--- src/rtl/wb_csr_pkg.sv ---
// rtl/wb_csr_pkg.sv - shared types and helpers for the Wishbone CSR bank
package wb_csr_pkg;

   localparam int DATA_W = 32;

   typedef enum logic {
      ST_IDLE = 1'b0,
      ST_RESP = 1'b1
   } state_t;

   // Word index of the interrupt status register (directly after the RO block)
   function automatic int irq_status_idx(input int n_rw, input int n_ro);
      return n_rw + n_ro;
   endfunction

   // Word index of the interrupt enable register
   function automatic int irq_enable_idx(input int n_rw, input int n_ro);
      return n_rw + n_ro + 1;
   endfunction

   // Expand four byte-lane selects into a 32-bit bit mask
   function automatic logic [DATA_W-1:0] sel_mask(input logic [3:0] sel);
      logic [DATA_W-1:0] m;
      m = '0;
      for (int k = 0; k < 4; k++) begin
         m[8*k +: 8] = {8{sel[k]}};
      end
      return m;
   endfunction

endpackage

--- src/rtl/wb_csr_irq.sv ---
// rtl/wb_csr_irq.sv - interrupt status/enable registers and level irq output
module wb_csr_irq #(
   parameter int N_IRQ = 8
) (
   input  logic             clk,
   input  logic             rst,
   input  logic             wr_status,
   input  logic             wr_enable,
   input  logic [N_IRQ-1:0] wdata,
   input  logic [N_IRQ-1:0] wmask,
   input  logic [N_IRQ-1:0] irq_event,
   output logic [N_IRQ-1:0] status,
   output logic [N_IRQ-1:0] enable,
   output logic             irq
);

   // Status is W1C with events winning; enable is byte-masked RW; irq lags state by one cycle
   always_ff @(posedge clk) begin
      if (rst) begin
         status <= '0;
         enable <= '0;
         irq    <= 1'b0;
      end else begin
         if (wr_status) begin
            status <= (status & ~(wdata & wmask)) | irq_event;
         end else begin
            status <= status | irq_event;
         end
         if (wr_enable) begin
            enable <= (enable & ~wmask) | (wdata & wmask);
         end
         irq <= |(status & enable);
      end
   end

endmodule

--- src/rtl/wb_csr_bank.sv ---
// rtl/wb_csr_bank.sv - Wishbone B4 classic slave with RW, RO and interrupt registers
module wb_csr_bank
   import wb_csr_pkg::*;
#(
   parameter logic [31:0]         BASE_ADDR = 32'h3000_0000,
   parameter int                  N_RW      = 6,
   parameter int                  N_RO      = 4,
   parameter int                  N_IRQ     = 8,
   parameter logic [N_RW*32-1:0]  RW_RESET  = '0
) (
   input  logic                                wb_clk_i,
   input  logic                                wb_rst_i,
   input  logic                                wbs_stb_i,
   input  logic                                wbs_cyc_i,
   input  logic                                wbs_we_i,
   input  logic [3:0]                          wbs_sel_i,
   input  logic [31:0]                         wbs_adr_i,
   input  logic [31:0]                         wbs_dat_i,
   output logic                                wbs_ack_o,
   output logic                                wbs_err_o,
   output logic [31:0]                         wbs_dat_o,
   output logic [N_RW*32-1:0]                  rw_regs_o,
   output logic [N_RW-1:0]                     rw_wr_o,
   input  logic [(N_RO > 0 ? N_RO : 1)*32-1:0] ro_regs_i,
   input  logic [N_IRQ-1:0]                    irq_event_i,
   output logic                                irq_o
);

   localparam logic [29:0] IDX_RO_END = 30'(N_RW + N_RO);
   localparam logic [29:0] IDX_STAT   = 30'(irq_status_idx(N_RW, N_RO));
   localparam logic [29:0] IDX_EN     = 30'(irq_enable_idx(N_RW, N_RO));

   state_t              state_q, state_d;
   logic                accept;
   logic                below;
   logic [29:0]         idx;
   logic                hit_rw, hit_ro, hit_stat, hit_en, mapped;
   logic [DATA_W-1:0]   wmask;
   logic [DATA_W-1:0]   rd_data;
   logic [N_IRQ-1:0]    irq_status, irq_enable;
   logic                unused_adr_lsb;

   assign unused_adr_lsb = ^wbs_adr_i[1:0];

   assign accept   = (state_q == ST_IDLE) && wbs_stb_i && wbs_cyc_i;
   assign below    = wbs_adr_i < BASE_ADDR;
   assign idx      = wbs_adr_i[31:2] - BASE_ADDR[31:2];
   assign hit_rw   = !below && (idx < 30'(N_RW));
   assign hit_ro   = !below && (idx >= 30'(N_RW)) && (idx < IDX_RO_END);
   assign hit_stat = !below && (idx == IDX_STAT);
   assign hit_en   = !below && (idx == IDX_EN);
   assign mapped   = hit_rw || hit_ro || hit_stat || hit_en;
   assign wmask    = sel_mask(wbs_sel_i);

   // Read mux over the addressed word; RO inputs are sampled at acceptance
   always_comb begin
      rd_data = '0;
      for (int i = 0; i < N_RW; i++) begin
         if (hit_rw && idx == 30'(i)) rd_data = rw_regs_o[32*i +: 32];
      end
      for (int j = 0; j < N_RO; j++) begin
         if (hit_ro && idx == 30'(N_RW + j)) rd_data = ro_regs_i[32*j +: 32];
      end
      if (hit_stat) rd_data[N_IRQ-1:0] = irq_status;
      if (hit_en)   rd_data[N_IRQ-1:0] = irq_enable;
   end

   // Next state: accept in IDLE, always leave RESP after one cycle
   always_comb begin
      state_d = state_q;
      case (state_q)
         ST_IDLE: if (accept) state_d = ST_RESP;
         ST_RESP: state_d = ST_IDLE;
         default: state_d = ST_IDLE;
      endcase
   end

   // State register
   always_ff @(posedge wb_clk_i) begin
      if (wb_rst_i) state_q <= ST_IDLE;
      else          state_q <= state_d;
   end

   // Response outputs are high only during the RESP cycle following acceptance
   always_ff @(posedge wb_clk_i) begin
      if (wb_rst_i) begin
         wbs_ack_o <= 1'b0;
         wbs_err_o <= 1'b0;
         wbs_dat_o <= '0;
         rw_wr_o   <= '0;
      end else begin
         wbs_ack_o <= accept && mapped;
         wbs_err_o <= accept && !mapped;
         wbs_dat_o <= (accept && mapped && !wbs_we_i) ? rd_data : '0;
         for (int i = 0; i < N_RW; i++) begin
            rw_wr_o[i] <= accept && wbs_we_i && hit_rw && (idx == 30'(i));
         end
      end
   end

   // RW word storage with byte-lane write masking
   always_ff @(posedge wb_clk_i) begin
      if (wb_rst_i) begin
         rw_regs_o <= RW_RESET;
      end else begin
         for (int i = 0; i < N_RW; i++) begin
            if (accept && wbs_we_i && hit_rw && (idx == 30'(i))) begin
               rw_regs_o[32*i +: 32] <= (rw_regs_o[32*i +: 32] & ~wmask) | (wbs_dat_i & wmask);
            end
         end
      end
   end

   wb_csr_irq #(
      .N_IRQ(N_IRQ)
   ) u_irq (
      .clk       (wb_clk_i),
      .rst       (wb_rst_i),
      .wr_status (accept && wbs_we_i && hit_stat),
      .wr_enable (accept && wbs_we_i && hit_en),
      .wdata     (wbs_dat_i[N_IRQ-1:0]),
      .wmask     (wmask[N_IRQ-1:0]),
      .irq_event (irq_event_i),
      .status    (irq_status),
      .enable    (irq_enable),
      .irq       (irq_o)
   );

endmodule

--- config.mk ---
export PLATFORM = asap7
export DESIGN_NAME = wb_csr_bank
export DESIGN_NICKNAME = d
export VERILOG_FILES = /design/src/rtl/wb_csr_pkg.sv /design/src/rtl/wb_csr_irq.sv /design/src/rtl/wb_csr_bank.sv
export SDC_FILE = /design/constraint.sdc
export NUM_CORES = 1
export LEC_CHECK = 0
export ABC_AREA = 1
export BUFFER_PORTS_ARGS = -buffer_cell BUFx4_ASAP7_75t_R
export CORE_MARGIN = 1
export CORE_UTILIZATION = 49
export CORNER = TC
export DETAILED_ROUTE_END_ITERATION = 8
export PLACE_DENSITY = 0.84
export RECOVER_POWER = 25
export SLEW_MARGIN = 15
export SYNTH_ARGS = -nofsm -noshare
export SYNTH_HDL_FRONTEND = slang
export SYNTH_SLANG_ARGS = --single-unit
--- constraint.sdc ---
# times in ps, capacitances in fF
create_clock -name wb_clk_i -period 320 [get_ports wb_clk_i]
set_input_delay 0 -clock wb_clk_i [delete_from_list [all_inputs] [get_ports wb_clk_i]]
set_output_delay 0 -clock wb_clk_i [all_outputs]
set_load 2 [all_outputs]
--- asap7_excerpts/config.mk ---
# From asap7/config.mk (excerpt)
# The design's config.mk overrides what is set with ?=.
export DONT_USE_CELLS          = *x1p*_ASAP7* *xp*_ASAP7*
export DONT_USE_CELLS          += SDF* ICG*
export IO_PLACER_H             ?= M4
export IO_PLACER_V             ?= M5
export MIN_ROUTING_LAYER       ?= M2
export MIN_CLK_ROUTING_LAYER   ?= M4
export MAX_ROUTING_LAYER       ?= M7
--- asap7_excerpts/tech.lef ---
# From asap7/lef/asap7_tech_1x_201209.lef (excerpt)
LAYER M2
  TYPE ROUTING ;
  DIRECTION HORIZONTAL ;
  WIDTH 0.018 ;
  PITCH 0.045 0.036 ;
END M2
LAYER M3
  TYPE ROUTING ;
  DIRECTION VERTICAL ;
  PITCH 0.036 ;
  WIDTH 0.018 ;
END M3
LAYER M4
  TYPE ROUTING ;
  DIRECTION HORIZONTAL ;
  PITCH 0.048 ;
  WIDTH 0.024 ;
END M4
LAYER M5
  TYPE ROUTING ;
  DIRECTION VERTICAL ;
  PITCH 0.048 ;
  WIDTH 0.024 ;
END M5
LAYER M6
  TYPE ROUTING ;
  DIRECTION HORIZONTAL ;
  PITCH 0.064 ;
  WIDTH 0.032 ;
END M6
LAYER M7
  TYPE ROUTING ;
  DIRECTION VERTICAL ;
  PITCH 0.064 ;
  WIDTH 0.032 ;
  TYPE ROUTING ;
  DIRECTION VERTICAL ;
END M7
# From asap7/lef/asap7sc7p5t_28_R_1x_220121a.lef (excerpt)
SITE asap7sc7p5t
  CLASS CORE ;
  SIZE 0.054 BY 0.270 ;
END asap7sc7p5t
--- asap7_excerpts/setRC.tcl ---
# From asap7/setRC.tcl (excerpt)
# Resistance in kohm and capacitance in fF, per um of wire. Final timing uses extracted values instead.
set_layer_rc -layer M2 -resistance 4.62311E-02 -capacitance 1.84542E-01
set_layer_rc -layer M3 -resistance 3.63251E-02 -capacitance 1.53955E-01
set_layer_rc -layer M4 -resistance 2.03083E-02 -capacitance 1.89434E-01
set_layer_rc -layer M5 -resistance 1.93005E-02 -capacitance 1.71593E-01
set_layer_rc -layer M6 -resistance 1.18619E-02 -capacitance 1.76146E-01
set_layer_rc -layer M7 -resistance 1.25311E-02 -capacitance 1.47030E-01
set_wire_rc -signal -resistance 3.23151E-02 -capacitance 1.73323E-01
set_wire_rc -clock -resistance 5.13971E-02 -capacitance 1.44549E-01
--- asap7_excerpts/cells.lib ---
/* Excerpt of the cell library that the flow read, with its values unchanged. It holds, for a
   selection of cell families, the type with the most instances after synthesis of run 1. It also
   covers part of the worst setup path after layout of run 1. Delay tables are given for some arcs
   of that path. The other tables are samples, cut to their first index points. Units and nominal
   conditions, the same in each file, are given once. Everything else is left out. */
/* asap7/lib/NLDM/asap7sc7p5t_AO_RVT_TT_nldm_211120.lib.gz */
library (asap7sc7p5t_AO_RVT_TT_nldm_211120) {
  delay_model : table_lookup;
  capacitive_load_unit (1,ff);
  leakage_power_unit : "1pW";
  time_unit : "1ps";
  voltage_unit : "1V";
  nom_temperature : 25;
  nom_voltage : 0.7;
  operating_conditions (PVT_0P7V_25C) {
    process : 1;
    temperature : 25;
    voltage : 0.7;
  }
  lu_table_template (delay_template_7x7_x1) {
    variable_1 : input_net_transition;
    variable_2 : total_output_net_capacitance;
  }
  cell (AOI21x1_ASAP7_75t_R) {
    area : 0.11664;
    pin (Y) {
      direction : output;
      function : "(!A1 * !B) + (!A2 * !B)";
      max_capacitance : 23.04;
      timing () {
        related_pin : "A2";
        timing_sense : negative_unate;
        timing_type : combinational;
        cell_rise (delay_template_7x7_x1) {
          index_1 ("5, 10, 20, 40, 80, 160, 320");
          index_2 ("0.36, 0.72, 1.44, 2.88, 5.76, 11.52, 23.04");
          values ( \
            "8.81627, 10.2534, 13.0825, 18.6841, 29.846, 52.1161, 96.6249", \
            "10.205, 11.6247, 14.4887, 20.0967, 31.2791, 53.5571, 98.0454", \
            "12.4691, 14.1163, 17.1697, 22.8172, 33.9947, 56.2696, 100.784", \
            "15.6743, 17.6764, 21.3561, 27.8388, 39.3208, 61.6117, 106.311", \
            "20.0445, 22.7222, 27.3163, 35.4464, 48.9634, 72.4076, 117.14", \
            "26.1347, 29.6034, 35.6474, 46.218, 63.007, 91.2883, 138.723", \
            "35.3782, 39.8761, 47.9934, 61.3944, 83.2175, 118.549, 175.997" \
          );
        }
      }
    }
    pin (A1) {
      direction : input;
      capacitance : 1.11252;
    }
    pin (A2) {
      direction : input;
      capacitance : 0.963289;
    }
    pin (B) {
      direction : input;
      capacitance : 1.13437;
    }
  }
}
/* asap7/lib/NLDM/asap7sc7p5t_INVBUF_RVT_TT_nldm_220122.lib.gz */
library (asap7sc7p5t_INVBUF_RVT_TT_nldm_211120) {
  lu_table_template (delay_template_7x7_x1) {
    variable_1 : input_net_transition;
    variable_2 : total_output_net_capacitance;
  }
  cell (BUFx4_ASAP7_75t_R) {
    area : 0.10206;
    pin (Y) {
      direction : output;
      function : "A";
      max_capacitance : 184.32;
      timing () {
        related_pin : "A";
        timing_sense : positive_unate;
        timing_type : combinational;
        cell_rise (delay_template_7x7_x1) {
          index_1 ("5, 10, 20, 40, 80, 160, 320");
          index_2 ("2.88, 5.76, 11.52, 23.04, 46.08, 92.16, 184.32");
          values ( \
            "23.7587, 27.5835, 34.109, 46.0553, 69.2477, 115.287, 207.132", \
            "25.4088, 29.4016, 35.8348, 47.7925, 71.0026, 117.017, 208.998", \
            "28.9771, 32.7854, 39.2986, 51.2578, 74.4463, 120.468, 212.361", \
            "35.6106, 39.4194, 45.9622, 57.8366, 80.9503, 126.823, 218.753", \
            "45.6689, 49.6695, 56.3117, 68.2579, 91.2404, 137.248, 229.125", \
            "59.2667, 63.6185, 70.3686, 82.6114, 105.562, 151.419, 242.973", \
            "76.7032, 81.6944, 89.2514, 101.57, 124.54, 170.265, 262.29" \
          );
        }
      }
    }
    pin (A) {
      direction : input;
      capacitance : 0.538751;
    }
  }
  cell (INVx1_ASAP7_75t_R) {
    area : 0.04374;
    leakage_power () {
      value : 51.1588;
    }
    pin (Y) {
      direction : output;
      function : "!A";
      max_capacitance : 46.08;
    }
    pin (A) {
      direction : input;
      capacitance : 0.619928;
    }
  }
}
/* asap7/lib/NLDM/asap7sc7p5t_SEQ_RVT_TT_nldm_220123.lib */
library (asap7sc7p5t_SEQ_RVT_TT_nldm_220123) {
  power_lut_template (passive_power_template_7x1) {
    variable_1 : input_transition_time;
  }
  cell (DFFHQNx1_ASAP7_75t_R) {
    area : 0.2916;
    leakage_power () {
      value : 229.737;
    }
    pin (QN) {
      direction : output;
      function : "IQN";
      max_capacitance : 46.08;
    }
    pin (CLK) {
      direction : input;
      capacitance : 0.474736;
      internal_power () {
        when : "(!D * !QN)";
        fall_power (passive_power_template_7x1) {
          index_1 ("5, 10, 20");
          values ( \
            "0.573837, 0.570405, 0.564506" \
          );
        }
      }
    }
    pin (D) {
      direction : input;
      capacitance : 0.558822;
    }
    ff (IQN,IQNN) {
      clocked_on : "CLK";
      next_state : "!D";
    }
  }
}
/* asap7/lib/NLDM/asap7sc7p5t_SIMPLE_RVT_TT_nldm_211120.lib.gz */
library (asap7sc7p5t_SIMPLE_RVT_TT_nldm_211120) {
  lu_table_template (delay_template_7x7_x1) {
    variable_1 : input_net_transition;
    variable_2 : total_output_net_capacitance;
  }
  power_lut_template (power_template_7x7_x1) {
    variable_1 : input_transition_time;
    variable_2 : total_output_net_capacitance;
  }
  cell (NAND2x1_ASAP7_75t_R) {
    area : 0.08748;
    leakage_power () {
      value : 91.2355;
    }
    pin (Y) {
      direction : output;
      function : "(!A) + (!B)";
      max_capacitance : 46.08;
      internal_power () {
        related_pin : "B";
        rise_power (power_template_7x7_x1) {
          index_1 ("5, 10, 20");
          index_2 ("0.72, 1.44, 2.88");
          values ( \
            "0.193895, 0.201608, 0.207855", \
            "0.186267, 0.19231, 0.1993", \
            "0.178721, 0.183319, 0.190284" \
          );
        }
      }
    }
    pin (A) {
      direction : input;
      capacitance : 0.990183;
    }
    pin (B) {
      direction : input;
      capacitance : 0.990331;
    }
  }
  cell (NOR2x2_ASAP7_75t_R) {
    area : 0.1458;
    pin (Y) {
      direction : output;
      function : "(!A * !B)";
      max_capacitance : 92.16;
      timing () {
        related_pin : "A";
        timing_sense : negative_unate;
        timing_type : combinational;
        cell_fall (delay_template_7x7_x1) {
          index_1 ("5, 10, 20, 40, 80, 160, 320");
          index_2 ("1.44, 2.88, 5.76, 11.52, 23.04, 46.08, 92.16");
          values ( \
            "8.76278, 11.2455, 16.0231, 25.4734, 44.2764, 81.7924, 156.787", \
            "10.4477, 12.9059, 17.7242, 27.2258, 45.9804, 83.4659, 158.431", \
            "13.5865, 16.426, 21.2654, 30.7164, 49.3939, 86.9304, 161.945", \
            "18.053, 21.9103, 27.9938, 37.7915, 56.8479, 94.0475, 168.771", \
            "24.284, 29.2631, 37.7358, 50.7992, 71.1425, 108.77, 183.167", \
            "32.8852, 39.7277, 51.1371, 69.0059, 96.1744, 137.75, 212.391", \
            "44.9719, 53.9471, 69.1675, 93.7369, 130.099, 186.405, 269.296" \
          );
        }
      }
    }
    pin (A) {
      direction : input;
      capacitance : 1.93079;
    }
    pin (B) {
      direction : input;
      capacitance : 2.05083;
    }
  }
}
After elaboration in Yosys (flattened, before gate mapping)

Index checks and enable logic that the tools add are counted.
Widths: inputs -> output; s select.

Bits in registers: 250
Output and inout bits: 233

Muxes and demuxes: 15
Add/sub/neg operators: 1
Reductions and logical operators: 39
Magnitude comparators: 4
Bitwise gates (word level): 25
Equality and inequality tests: 11

Operators by type and width:

| kind                   | number |
|---|---|
| $mux 32                | 10 |
| $and 32x32->32         | 7 |
| $or 32x32->32          | 6 |
| $eq 30x3->1 const B    | 4 |
| $eq 30x4->1 const B    | 4 |
| $eq 30x2->1 const B    | 2 |
| $and 8x8->8            | 4 |
| $lt 32x30->1 const B   | 1 |
| $not 32->32            | 1 |
| $eq 30x1->1 const B    | 1 |
| $ge 30x3->1 const B    | 1 |
| $logic_and 1x1->1      | 30 |
| $logic_not 30->1       | 1 |
| $lt 30x3->1 const B    | 1 |
| $lt 30x4->1 const B    | 1 |
| $sub 30x28->30 const B | 1 |
| $mux 8                 | 3 |
| $or 8x8->8             | 3 |
| $not 8->8              | 2 |
| $reduce_or 8->1        | 1 |
| $logic_not 1->1        | 3 |
| $logic_or 1x1->1       | 3 |
| $not 1->1              | 2 |
| $pmux 1 s2             | 1 |
| other kinds (2)        | 2 |

Longest topological paths before layout

Gate-level depths: netlist of run 1.

Depth in word-level cells: 16
Mapped depth: 16

Modules after synthesis

Synthesis of run 1 repeated with hierarchy kept, for this count alone.

Cell total of the unflattened synthesis: 1,692
Area, all modules: 202.502 µm²

By module, submodules not included:

| module      | seq. area each (µm²) | area each (µm²) | times used | cells an instance |
|---|---|---|---|---|
| wb_csr_bank | 67.943               | 190.152         | 1          | 1,592 |
| wb_csr_irq  | 4.957                | 12.349          | 1          | 100 |

Worst setup path before layout of run 1

OpenSTA, ideal clock, no wires.

Path type: in2reg
Start: input port wbs_adr_i[3]
End: register wbs_dat_o[24]
Path buffers: 3
Required time: 299.4 ps
Path slack: 13.9 ps
Arrival time: 285.5 ps
Stages on the path: 16
Library setup time: 20.6 ps
Cells stage by stage: BUFx6f > INVx4 > OA21x2 > NAND2x1 > NOR2x1 > NAND2x1 > NOR2x2 > NAND3x1 > BUFx6f > BUFx12f > OAI21x1 > AOI21x1 > OAI21x1 > AOI21x1 > OAI21x1 > AOI21x1

Word-level cells in the longest chain between the ends: 14
Elaborated cells between the ends (all ways): 50
Classes of those cells: add/sub (1); order compare (4); eq/ne (11); mux (10); bitwise (1); reduce/logical (23)

Ends and longest elaborated chain:

| item                                                  | RTL line                                                | source |
|---|---|---|
| start, declared                                       | wb_csr_bank.sv:17                                       | `input logic [31:0] wbs_adr_i,` |
| $sub 30x28->30 / $lt 32x30->1 (equally long branches) | wb_csr_bank.sv:47, wb_csr_bank.sv:46                    |  |
| $lt 30x3->1 / $logic_not 1->1 (equally long branches) | wb_csr_bank.sv:48, wb_csr_bank.sv:49, wb_csr_bank.sv:50 |  |
| $logic_and 1x1->1                                     | wb_csr_bank.sv:48                                       | `assign hit_rw = !below && (idx < 30'(N_RW));` |
| $logic_and 1x1->1                                     | wb_csr_bank.sv:59                                       | `if (hit_rw && idx == 30'(i)) rd_data = rw_regs_o[32*i +: 32];` |
| $mux 32 (6 in a row)                                  | wb_csr_bank.sv:59                                       |  |
| $mux 32 (4 in a row)                                  | wb_csr_bank.sv:62                                       | `if (hit_ro && idx == 30'(N_RW + j)) rd_data = ro_regs_i[32*j +: 32];` |
| end signal, assigned                                  | wb_csr_bank.sv:94                                       | `wbs_dat_o <= (accept && mapped && !wbs_we_i) ? rd_data : '0;` |
| end, declared                                         | wb_csr_bank.sv:21                                       | `output logic [31:0] wbs_dat_o,` |

Parallel ways exist; a longest one is shown, timed or not.
A chain may end at the register's enable or synchronous reset.

Final worst setup path of run 1

Start: input port wbs_adr_i[30]
End: register wbs_dat_o[24]

The elaborated chain is that of the path after synthesis.

Use of the excerpt's cells after synthesis of run 1

Instances and area:

| cell             | number | total area (µm²) |
|---|---|---|
| INVx1            | 284    | 12.422 |
| DFFHQNx1         | 250    | 72.900 |
| NAND2x1          | 179    | 15.659 |
| AOI21x1          | 91     | 10.614 |
| NOR2x2           | 4      | 0.583 |
| other types (34) | 792    | 83.062 |
| all cells        | 1,600  | 195.241 |

Cell delays on the worst setup path of the routed design of run 1

Extracted parasitics: loads include the wires, and delays are computed at the effective capacitance, not at the whole load.

Path type: in2reg
Input arrival: 0.0 ps

Arcs:

| cell    | timing arc | edge in and out | input wire delay (ps) | input transition (ps) | load capacitance (fF) | cell delay (ps) |
|---|---|---|---|---|---|---|
| BUFx4   | A -> Y     | rise -> rise    | 0.2                   | 0.5                   | 2.86                  | 22.2 |
| NOR2x1  | A -> Y     | rise -> fall    | 0.3                   | 13.5                  | 1.82                  | 15.3 |
| NAND2x1 | A -> Y     | fall -> rise    | 0.3                   | 18.5                  | 2.27                  | 21.4 |
| NOR2x2  | A -> Y     | rise -> fall    | 0.3                   | 27.9                  | 7.10                  | 25.7 |
| NAND3x2 | B -> Y     | fall -> rise    | 1.5                   | 33.5                  | 7.02                  | 33.3 |
| NOR2x1  | B -> Y     | rise -> fall    | 3.3                   | 48.0                  | 1.29                  | 19.9 |
| BUFx3   | A -> Y     | fall -> fall    | 0.1                   | 20.5                  | 11.75                 | 34.0 |
| AND2x4  | B -> Y     | fall -> fall    | 0.8                   | 33.1                  | 4.95                  | 29.8 |
| NAND2x2 | A -> Y     | fall -> rise    | 0.3                   | 14.2                  | 3.48                  | 17.7 |
| BUFx6f  | A -> Y     | rise -> rise    | 0.2                   | 22.7                  | 22.39                 | 32.1 |
| OA21x2  | B -> Y     | rise -> rise    | 2.7                   | 41.8                  | 1.08                  | 28.6 |
| BUFx2   | A -> Y     | rise -> rise    | 0.1                   | 12.7                  | 1.68                  | 20.3 |
| OAI21x1 | B -> Y     | rise -> fall    | 0.2                   | 11.8                  | 1.06                  | 11.3 |
| BUFx2   | A -> Y     | fall -> fall    | 0.2                   | 14.5                  | 1.47                  | 21.8 |
| AOI21x1 | A2 -> Y    | fall -> rise    | 0.2                   | 9.8                   | 0.86                  | 12.1 |
| BUFx2   | A -> Y     | rise -> rise    | 0.1                   | 16.1                  | 0.67                  | 19.2 |
| BUFx2   | A -> Y     | rise -> rise    | 0.0                   | 7.5                   | 0.83                  | 16.6 |
| BUFx2   | A -> Y     | rise -> rise    | 0.1                   | 8.0                   | 1.22                  | 17.7 |

Arrival time: 410.0 ps
Required time: 409.7 ps
Path slack: -0.3 ps

==> summary.md, run 1 <==
| Metric | Value |
|---|---|
| Status | complete, but fails checks |
| Failing checks | negative setup slack |
| Worst slew pin tran | 213.9 ps |
| Num CTS Buffers | 30 |
| Synth async-reset ratio | 0% |
| Max-Cap Viols | 0 |
| Total gr overflow | 0 |
| Vias per inst | between 7 and 8 |
| Combinational fraction of design power | 11.2% |
| Die W | 21.96 um |
| RSZ-0062 raised after global routing | yes |
| Worst slew margin relative to its limit | 33.15% |
| Initial core utilization | 49.71% |
| Critical-path cell list | BUFx4 -> NOR2x1 -> NAND2x1 -> NOR2x2 -> NAND3x2 -> NOR2x1 -> BUFx3 -> AND2x4 -> NAND2x2 -> BUFx6f -> OA21x2 -> BUFx2 -> OAI21x1 -> BUFx2 -> AOI21x1 -> BUFx2 -> BUFx2 -> BUFx2 |
| Wirelength, routed | 8297 um |
| CP Capture Type | register |
| DRC Markers | 0 |
| Hold crit path type | input port to register |
| P_sw | 446.4 uW |
| Die Span Y | roughly 22 um |
| Drt pass-1 iters | 4 |
| Final non-filler cell area | 298.8 um^2 |
| Clock slew at reported path FFs | 17 ps |
| Global Route Usage Sum | 18.30% |
| FF+latch count, synth | 250 |
| Slew Limit Fails | 0 |
| Final Setup Violations | 1 |
| Pre-CTS WS | -20.22 ps |
| Clk Latency, worst-skew pair | 105 ps |
| Crit-path max cell delay | 34 ps |
| CP Max Fanout | 22 |
| Synthesized area | 195.2 um^2 |
| Share of post-route cells with drive strength above 1 | between 50% and 60% |
| Post-synthesis sequential area ratio | 37.34% |
| Nets | between 2000 and 3000 |
| Cell family with most CP delay | buffers and inverters |
| CP Launch Point | wbs_adr_i[30] |
| First-pass GRT wire length | 11010 um |
| R2R cell count | 11 |
| Via count | 21808 |
| Syn Nets | 1809 |
| Layout Skew | 7.766 ps |
| Syn Area/Cell | 0.1220 um^2 |
| Antenna Nets Post-Route | 0 |
| CTS tree | done |
| Port bufs | about 440 |
| Hold slack final | 0.6952 ps |
| Area leader, netlist | DFFHQNx1 |
| Share of the synthesized area in the top cell type | 37.34% |
| Final min period | 320.3 ps |
| Top cells by area, synth | DFFHQNx1 (37%), OA21x2 (9.2%), OA211x2 (8.1%) |
| Commonest cells after routing, fill and taps aside | BUFx2 (569), BUFx4 (442), INVx1 (282) |
| Leakage power | 363.6 nW |
| Clock Path Buffers | 3 |
| Root Buffer | BUFx4 |
| CP Depth | 18 |
| Crit Reg-Reg Endpoint | wbs_dat_o[25] |
| Reg2reg start | state_q |
| Clock power frac | a little over two fifths |
| Routability cong. | 0.5985 |
| Post-DP HPWL | 5052 um |
| # H-tree levels | 1 |
| Worst Setup EP | wbs_dat_o[24] |
| Ant diodes | 0 |
| Maximum VDD drop | 0.003679 V |
| DP Cell Count | about 2200 |
| Non-filler cells, final | 2818 |
| FF-to-FF setup slack | ~2.3 ps |
| Placement Rows | 73 |
| Synth Instances | 1600 |
| Sw Share | 22.38% |
| Worst path slowest cell | BUFx3 |
| Die footprint | 482.3 um^2 |
| CP Launch Type | input port |
| Commonest non-fill, non-tap cell in the layout | BUFx2 |
| Distinct cells, synth | 39 |
| Yosys warns | 1 |
| CP required | 410 ps |
| WL per Instance | 2.944 um |
| Maximum clock frequency | 3.122 GHz |
| Core area | slightly below 400 um^2 |
| I/O pins | ~440 |
| Crit path kind | input port to register |
| Cell repeated most along the worst path | BUFx2 |
| Top FF cell, synth | DFFHQNx1 |
| Flop pwr share | 46.7% |
| Fin Setup TNS | -0.3476 ps |
| Vias in the first global route | 18781 |
| CTS sink cnt | 250 |
| Final Hold Viols | 0 |
| Area delta synth->final | 53.04% |
| Fin worst setup slack | -0.3476 ps |
| Internal | 1.548 mW |
| Critical path arrival | about 410 ps |
| Power Dens Cells | 6676 nW/um^2 |
| Tcrit/Tclk final | 100.1% |
| Initial DRC Count | 518 |
| CP Buf/Inv Count | 8 |
| Largest net degree at the start of global routing | 103 |
| Instance area at placement | between 200 and 250 um^2 |
kinds of logic after synthesis:
family / after synthesis / share of synthesized area [%]
AND/OR/NAND/NOR: 318 / 15.32
AO/OA/AOI/OAI: 634 / 36.23
flip-flops: 250 / 37.34
buffers and inverters: 398 / 11.10
power by group through the flow:
| stage | Combinational (mW) | Sequential, mW | Clock [mW] |
|---|---|---|---|
| after detailed placement | 0.132 | 0.963 | 0 |
| final | 0.224 | 0.931 | 0.840 |
| after CTS | 0.195 | 0.932 | 0.827 |
| after floorplan | 0.0402 | 0.962 | 0 |
| after global placement | 0.132 | 0.962 | 0 |
| after global routing | 0.227 | 0.930 | 0.860 |
through the flow:
step                      total power, mW  utilization [%]
final                               1.995            76.08
after global routing                2.017            76.08
after CTS                           1.954            73.88
after detailed placement            1.095            63.31
after global placement              1.094            63.31
after floorplan                     1.002                -
flip-flops by register name, summed over array words and instances (netlist names):
| register | cells |
|---|---|
| state_q | 1 |
| rw_regs_o | 192 |
| wbs_dat_o | 32 |
| u_irq.irq | 1 |
| rw_wr_o | 6 |
| u_irq.enable | 8 |
| wbs_err_o | 1 |
| u_irq.status | 8 |
| wbs_ack_o | 1 |
worst min path at each step:
stage | from | to | cells after the start
2_1_floorplan | wb_rst_i | u_irq.irq | 1
3_3_place_gp | wb_rst_i | u_irq.irq | 2
3_5_place_dp | wb_rst_i | u_irq.irq | 2
4_1_cts | ro_regs_i[58] | wbs_dat_o[26] | 5
5_1_grt | wbs_sel_i[0] | rw_regs_o[33] | 6
6_report | ro_regs_i[28] | wbs_dat_o[28] | 8
layout make-up:
| cell class | instances | area (um^2) |
|---|---|---|
| inverter | 290 | 12.87 |
| timing repair buffer | 1125 | 99.57 |
| fill | 1398 | 93.94 |
| tap | 146 | 4.257 |
| clock buffer | 55 | 8.369 |
| sequential | 250 | 72.90 |
| multi-input combinational | 952 | 100.8 |
cell usage after synthesis, types with 3 or more instances:
cell type and count:
NAND3x1 6, AOI221x1 3, AO32x1 28, INVx2 4, AND2x2 11, AND3x1 29, BUFx3 29, OAI21x1 68
NOR2x1 42, AO21x1 82, AO22x1 18, BUFx2 72, INVx1 284, BUFx6f 4, NAND2x2 6, NOR2x2 4
AOI22x1 19, AO221x1 5, AOI21x1 91, OA211x2 136, OR3x1 24, DFFHQNx1 250, OA21x2 176, AND2x4 4
NAND2x1 179, AOI211x1 4, NOR3x1 6
what timing repair did:
item,in CTS,in global routing
cloned,0,1
endpoints found under the setup margin,13,38
gates resized for setup,1,5
hold buffers,454,107
setup buffers,0,6
hold endpoints to repair,250,37
pin swaps,0,3
metal layers:
layer	share of wire (%)	global-route usage (%)	wire [um]
M2	29	39.94	2380
M3	48	37.78	3958
M4	19	7.303	1557
M5	4.7	3.941	390
M6	0.12	0	10
M7	0	0	0
worst reg2reg max path: stages (launching register included):
cell and delay (ps):
DFFHQNx1 53, AND3x4 30, BUFx2 19, AND2x2 24, AND2x2 28, NAND2x2 17, BUFx6f 25, BUFx6f 21
AO21x1 29, BUFx2 23, AOI21x1 16, BUFx2 22
(Power assumes the default switching activity.)
==> run 2: changes to the inputs <==
SYNTH_HIERARCHICAL = 1   (was not set)
SYNTH_MINIMUM_KEEP_SIZE = 0   (was not set)
clock period = 280 ps   (was 320 ps; I/O delays follow)
==> run 2 against run 1 <==
The run still ends with negative setup slack unresolved. Clock-buffer cell count shrank 5. Non-clock buffer count grew 36. Sequential share of layout area shrank 0.70 points. Area after synthesis grew 3.7%. Global-route usage shrank 0.60 points. Sequential cell count is the same. Die area grew 3.4%. Critical path type unchanged. Largest power group unchanged.
==> summary.md, run 2 <==
| Metric | Value |
|---|---|
| CP required | 376 ps (-33 ps) |
| Cell family with most CP delay | simple AND/OR/NAND/NOR gates |
| Root Buffer | BUFx4 |
| M4 Use GR | 6.611% (-0.69 points) |
| Maximum clock frequency | 3.371 GHz |
| Power Dens Cells | 7189 nW/um^2 (+7.7%) |
| Sw Share | 22.47% (+0.092 points) |
| M2 Usage GRT | 40.22% (+0.28 points) |
| Busiest layer in global routing | M2 |
| Routability cong. | 0.6119 (+2.2%) |
| Synth async-reset ratio | 0% (unchanged) |
| WL per Instance | 2.774 um (-5.8%) |
| Final Hold Viols | 0 (unchanged) |
| Crit path kind | input port to register |
| Commonest non-fill, non-tap cell in the layout | BUFx2 |
| Clock power frac | 40.2% (-1.9 points) |
| Port bufs | 439 (unchanged) |
| Tcrit/Tclk final | 105.9% |
| Vias per inst | 7.494 (-3.2%) |
| Max-Cap Viols | 0 (unchanged) |
| Hold crit path type | input port to register |
| Via count | 21906 (+0.45%) |
| FF/Latch Area | 72.90 um^2 (unchanged) |
| Slew Limit Fails | 0 (unchanged) |
| FF+latch count, synth | 250 (unchanged) |
| RSZ-0062 raised after global routing | yes |
| CP Depth | 17 (-1) |
| DRC Markers | 0 (unchanged) |
| # H-tree levels | 1 (unchanged) |
| Nets | 2966 (+3.8%) |
| Worst path slowest cell | AND3x4 |
| Clock slew at reported path FFs | 18 ps (about the same) |
| Count leader, synth | INVx1 |
| Placement Rows | 74 (+1.4%) |
| Syn Nets | 1901 (+5.1%) |
| CP Max Fanout | 31 (+41%) |
| Largest net degree at the start of global routing | 74 (-28%) |
| I/O pins | 442 (unchanged) |
| Area delta synth->final | 51.93% |
| Clock Path Buffers | 3 (unchanged) |
| Leakage power | 378.8 nW (+4.2%) |
| CP Buf/Inv Count | 6 (-2) |
| Synthesized area | 202.5 um^2 (+3.7%) |
| Initial DRC Count | 643 (+24%) |
| M3 usage | 34.75% (-3.0 points) |
| Distinct cells, synth | 35 (-10%) |
| Final Setup Violations | 8 (+7) |
| CP Capture Type | register |
| Crit Reg-Reg Endpoint | u_irq/enable[7] |
| FF-to-FF setup slack | -6 ps (-8 ps) |
| Critical path arrival | 393 ps (-17 ps) |
| Final min period | 296.6 ps |
| First-pass GRT wire length | 11120 um (+1.0%) |
| Share of post-route cells with drive strength above 1 | 56.14% (-1.3 points) |
| Initial core utilization | 50.05% (+0.34 points) |
| Syn Area/Cell | 0.1197 um^2 (-1.9%) |
| Hold slack final | 5.136 ps (+4.440 ps) |
| Post-DP HPWL | 5090 um (+0.75%) |
| Drt pass-1 iters | 4 (unchanged) |
| Internal | 1.714 mW (+11%) |
| Commonest cells after routing, fill and taps aside | BUFx2 (589), BUFx4 (442), INVx1 (295) |
| CTS tree | done |
| Top cells by area, synth | DFFHQNx1 (36%), OA211x2 (11%), NAND2x1 (11%) |
| Leading registers by flop count | rw_regs_o x192, wbs_dat_o x32 |
| Ant diodes | 0 (unchanged) |
| Area leader, netlist | DFFHQNx1 |
| P_sw | 497.0 uW (+11%) |
| Worst Hold Endpoint | u_irq/status[5] |
| Synth Instances | 1692 (+5.8%) |
| CP Launch Type | input port |
| Fillers | 1584 (+13%) |
| Area of the multi-input gates | 106.0 um^2 (+5.1%) |
| Top FF cell, synth | DFFHQNx1 |
| Flop pwr share | 48.1% (+1.4 points) |
| Post-synthesis sequential area ratio | 36.00% (-1.3 points) |
| Combinational fraction of design power | 11.6% (+0.4 points) |
| Num CTS Buffers | 30 (unchanged) |
| CTS sink cnt | 250 (unchanged) |
| Fin Setup TNS | -45.70 ps (-45.35 ps) |
| Largest register FFs | 192 (unchanged) |
| Vias in the first global route | 19018 (+1.3%) |
| Global Route Usage Sum | 17.70% (-0.60 points) |
| Antenna Nets Post-Route | 0 (unchanged) |
| Final Util | 76.04% (about the same) |
| Hold Path Stages | 8 (unchanged) |
| Clk Latency, worst-skew pair | 105 ps (about the same) |
| Worst slew margin relative to its limit | 59.29% (+26 points) |
| Wirelength, routed | 8109 um (-2.3%) |
| Fin worst setup slack | -16.62 ps (-16.28 ps) |
| Pre-CTS WS | -46.49 ps (-26.27 ps) |
| Synth top cells by count | INVx1 (301), DFFHQNx1 (250), NAND2x1 (247) |
| Total gr overflow | 0 (unchanged) |
| Worst slew pin tran | 130.3 ps (-83.63 ps) |
| Yosys warns | 33 (+32) |
| Die Span Y | 22.33 um (+1.7%) |
| Reg2reg start | state_q |
| Status | complete, but fails checks |
| Cell repeated most along the worst path | BUFx2 |
| Maximum VDD drop | 0.003915 V (+6.4%) |
| Die footprint | 498.6 um^2 (+3.4%) |
| Core area | 404.6 um^2 (+3.0%) |
| Most flop-heavy register | rw_regs_o |
| Critical-path cell list | BUFx4 -> AND2x2 -> NAND2x1 -> NOR2x1 -> NAND3x2 -> NOR2x2 -> AND3x4 -> AND2x2 -> BUFx10 -> AOI221x1 -> BUFx2 -> OAI21x1 -> BUFx2 -> OAI21x1 -> BUFx2 -> AOI21x1 -> BUFx2 |
| Die W | 22.33 um (+1.7%) |
| Failing checks | negative setup slack |
| Layout Skew | 9.398 ps (+1.632 ps) |
| Crit-path max cell delay | 33 ps (about the same) |
| Share of the synthesized area in the top cell type | 36.00% (-1.3 points) |
| Worst min-delay path startpoint | irq_event_i[5] |
| R2R cell count | 8 (-3) |
-- run 2: cell type report --
type	instances	share of cell area, %
inverter	306	4.441
sequential	250	23.70
timing repair buffer	1161	33.57
tap	148	1.403
clock buffer	50	2.445
multi-input combinational	1008	34.45
-- run 2: worst min-delay path, delay by kind of cell --
family / cells / cell delay, ps
compound gates: 1 / 9
buf+inv: 7 / 116
-- run 2: cell families (layout without fill, tap and decap cells) --
group	Yosys count	count (layout)	synth area share (%)
AO/OA/AOI/OAI	614	614	33.88
AND/OR/NAND/NOR	393	394	17.94
flip-flops	250	250	36.00
buffers and inverters	435	1517	12.18
-- run 2: routing by layer --
metal	share of wire (%)	up-vias	wire length [um]
M2	31	11391	2529
M1	-	7718	-
M3	47	2388	3781
M7	0.074	-	6
M6	0.037	2	3
M4	17	401	1394
M5	4.9	6	394
-- run 2: through the flow --
stage	area (um^2)	total power, mW	cells
detailed placement	257.2	1.249	2291
global route	307.7	2.247	2923
finish	307.7	2.212	2923
floorplan	205.2	1.141	1692
global placement	257.2	1.247	2291
CTS	299.2	2.173	2814
-- run 2: repair_timing --
action                                  in CTS  in global routing
hold buffers                               473                104
endpoints found under the setup margin      22                 37
gates resized for setup                      1                 10
pin swaps                                    0                  5
setup buffers                                0                  4
cloned                                       0                  2
endpoints found under the hold margin      250                 28
-- run 2: worst max-delay path by stage --
stage                     slack (ps)              to     startpoint
after floorplan                  -11  rw_regs_o[150]  wbs_adr_i[29]
after global placement           -43   wbs_dat_o[21]  wbs_adr_i[29]
after detailed placement         -46    wbs_dat_o[1]  wbs_adr_i[29]
after CTS                          4   wbs_dat_o[14]        state_q
after global routing             -10    wbs_dat_o[4]  wbs_adr_i[30]
final                            -17    wbs_dat_o[2]  wbs_adr_i[29]
-- run 2: power by group through the flow --
stage          Clock [mW]  Combinational (mW)  Sequential [mW]
2_1_floorplan           0              0.0417             1.10
3_3_place_gp            0               0.147             1.10
3_5_place_dp            0               0.149             1.10
4_1_cts             0.878               0.229             1.07
5_1_grt             0.920               0.263             1.06
6_report            0.890               0.257             1.06
==> run 3: changes to the inputs <==
CORE_ASPECT_RATIO = 0.9   (was not set)
CORE_UTILIZATION = 43   (was 49)
PLACE_DENSITY = 0.74   (was 0.84)
clock period = 367 ps   (was 280 ps; I/O delays follow)
==> run 3 against run 2 <==
The run now ends clean. Setup slack improved by 43 ps. Clock skew down 0.57 ps. Hold slack worse by 1.5 ps. Combinational power decreased by 37%. Clock-buffer cell count down 23. Total power is 27% lower. Core utilization fell by 15 points. Sequential power shrank 23%. Global-route usage is 3.4 points lower. First-iteration DRC count shrank 40%. Sequential share of layout area grew 2.1 points.
==> summary.md, run 3 (same netlist as run 2, synthesis figures left out) <==
| Metric | Value |
|---|---|
| Status | finished, final reports clean |
| Nets | 2690 (-9.3%) |
| Routability cong. | 0.6334 (+3.5%) |
| Crit-path max cell delay | 49 ps (+16 ps) |
| Root Buffer | BUFx8 |
| Clock slew at reported path FFs | 18 ps (about the same) |
| Crit Reg-Reg Endpoint | rw_regs_o[56] |
| Total power | 1.618 mW (-27%) |
| Final non-filler cell area | 282.8 um^2 (-8.1%) |
| Commonest cells after routing, fill and taps aside | BUFx4 (439), BUFx2 (404), INVx1 (299) |
| Post-DP HPWL | 4989 um (-2.0%) |
| Worst slew margin relative to its limit | 34.28% (-25 points) |
| Num CTS Buffers | 16 (-47%) |
| CP Max Fanout | 16 (-48%) |
| Fin Setup TNS | 0 ps (+45.70 ps) |
| Final Hold Viols | 0 (unchanged) |
| Tcrit/Tclk final | 92.91% |
| CTS tree | done |
| CP Launch Type | input port |
| RSZ-0062 raised after global routing | no |
| Leading registers by flop count | rw_regs_o x192, wbs_dat_o x32 |
| Vias in the first global route | 17546 (-7.7%) |
| Non-filler cells, final | 2641 (-9.6%) |
| Via count | 19366 (-12%) |
| Commonest non-fill, non-tap cell in the layout | BUFx4 |
| Clk Latency, worst-skew pair | 87 ps (-18 ps) |
| Reg2reg start | state_q |
| Antenna Nets Post-Route | 0 (unchanged) |
| Worst min-delay path startpoint | ro_regs_i[66] |
| Final min period | 341.0 ps |
| Area delta synth->final | 39.66% |
| Largest net degree at the start of global routing | 199 (+170%) |
| Share of post-route cells with drive strength above 1 | 50.54% (-5.6 points) |
| Layout Skew | 8.829 ps (-0.5687 ps) |
| Cell repeated most along the worst path | BUFx2 |
| Final Setup Violations | 0 (-8) |
| Largest register FFs | 192 (unchanged) |
| Hold crit path type | input port to register |
| Max-Cap Viols | 0 (unchanged) |
| Crit path kind | input port to register |
| R2R cell count | 9 (+1) |
| CP Buf/Inv Count | 7 (+1) |
| Fillers | 2232 (+41%) |
| Initial DRC Count | 385 (-40%) |
| CP required | 438 ps (+61 ps) |
| WL per Instance | 2.621 um (-5.5%) |
| First-pass GRT wire length | 10050 um (-9.6%) |
| Initial core utilization | 43.78% (-6.3 points) |
| Slew Limit Fails | 0 (unchanged) |
| Maximum clock frequency | 2.933 GHz |
| Power Dens Cells | 5719 nW/um^2 (-20%) |
| Cell family with most CP delay | buffers and inverters |
| Critical path arrival | 412 ps (+19 ps) |
| Instance area at placement | 247.0 um^2 (-3.9%) |
| Worst path slowest cell | INVx1 |
| Drt pass-1 iters | 4 (unchanged) |
| FF-to-FF setup slack | 36 ps (+42 ps) |
| Maximum VDD drop | 0.003083 V (-21%) |
| CP Capture Type | register |
| Wirelength, routed | 6923 um (-15%) |
| Worst slew pin tran | 210.3 ps (+80.02 ps) |
| Postcts setup bufs | 0 (unchanged) |
| Placement Rows | 75 (+1.4%) |
| Total gr overflow | 0 (unchanged) |
| DP Cell Count | 2214 (-3.4%) |
| Ant diodes | 0 (unchanged) |
| CTS sink cnt | 250 (unchanged) |
| Die Span Y | 22.59 um (+1.2%) |
| DRC Markers | 0 (unchanged) |
| Worst Hold Endpoint | wbs_dat_o[2] |
| Die W | 24.87 um (+11%) |
| I/O pins | 442 (unchanged) |
| Most flop-heavy register | rw_regs_o |
| Hold Path Stages | 7 (-1) |
| Die footprint | 561.8 um^2 (+13%) |
| # H-tree levels | 1 (unchanged) |
| Core area | 462.6 um^2 (+14%) |
| Vias per inst | 7.333 (-2.2%) |
| Leakage power | 338.1 nW (-11%) |
| Global Route Usage Sum | 14.31% (-3.4 points) |
| Port bufs | 439 (unchanged) |
| Critical-path cell list | BUFx4 -> NAND2x2 -> AOI21x1 -> INVx1 -> NAND3x1 -> NOR2x1 -> AND3x4 -> AND2x2 -> INVx1 -> OA21x2 -> BUFx2 -> OAI21x1 -> BUFx2 -> BUFx2 -> AOI21x1 -> BUFx2 |
| Clock Path Buffers | 3 (unchanged) |
[run 3: per-stage QoR]
stage                     hold WS [ps]  worst slack, ps  utilization [%]
after floorplan                  4.624            53.36                -
after global placement           31.46            17.32            53.41
after detailed placement         31.65            13.74            53.41
after CTS                       0.2583            11.53            61.02
after global routing             2.071            22.44            61.14
final                            3.601            26.02            61.14
[run 3: final cells by class]
| cell class | instances | area [um^2] | share of cell area, % |
|---|---|---|---|
| flip-flops and latches | 250 | 72.90 | 25.78 |
| multi-input cells | 1007 | 104.9 | 37.10 |
| clock inverters | 1 | 0.07290 | 0.02578 |
| well taps | 150 | 4.374 | 1.547 |
| inverters | 306 | 13.52 | 4.779 |
| repair buffers | 900 | 80.76 | 28.55 |
| clock buffers | 27 | 6.269 | 2.217 |
[run 3: how the worst max path moves through the flow]
stage,startpoint,to,slack (ps),cells past startpoint
floorplan,state_q,rw_regs_o[6],53,9
global placement,wbs_adr_i[29],rw_regs_o[172],17,13
detailed placement,wbs_adr_i[29],rw_regs_o[174],14,13
CTS,state_q,rw_regs_o[56],12,9
global route,wbs_adr_i[31],wbs_dat_o[0],22,16
finish,wbs_adr_i[28],wbs_dat_o[0],26,16
[run 3: tightest hold or removal path, stage by stage]
cell      delay [ps]
BUFx4             22
AOI221x1          12
OAI21x1           12
OAI21x1           12
BUFx2             17
AOI21x1            8
BUFx2             18
[run 3: per-layer routing]
| layer | vias to the layer above | share of wire, % | GRT usage [%] | routed length (um) |
|---|---|---|---|---|
| M5 | 2 | 3.9 | 3.071 | 267 |
| M7 | - | 0 | 0 | 0 |
| M1 | 7159 | - | - | - |
| M2 | 10222 | 37 | 35.37 | 2575 |
| M4 | 285 | 16 | 5.264 | 1092 |
| M6 | 0 | 0.029 | 0 | 2 |
| M3 | 1698 | 43 | 26.50 | 2986 |
[run 3: power by group]
part           leakage, nW  internal (mW)  switching, mW  total (mW)
combinational          274         0.0953         0.0652       0.161
clock                 9.56          0.350          0.295       0.645
sequential            54.7          0.810        0.00220       0.812
total                  338           1.26          0.362        1.62
[run 3: what timing repair did]
| action | CTS | global route |
|---|---|---|
| hold buffers | 396 | 2 |
| hold endpoints to repair | 250 | 6 |
| resized for setup | 0 | 1 |
| setup endpoints to repair | 0 | 2 |
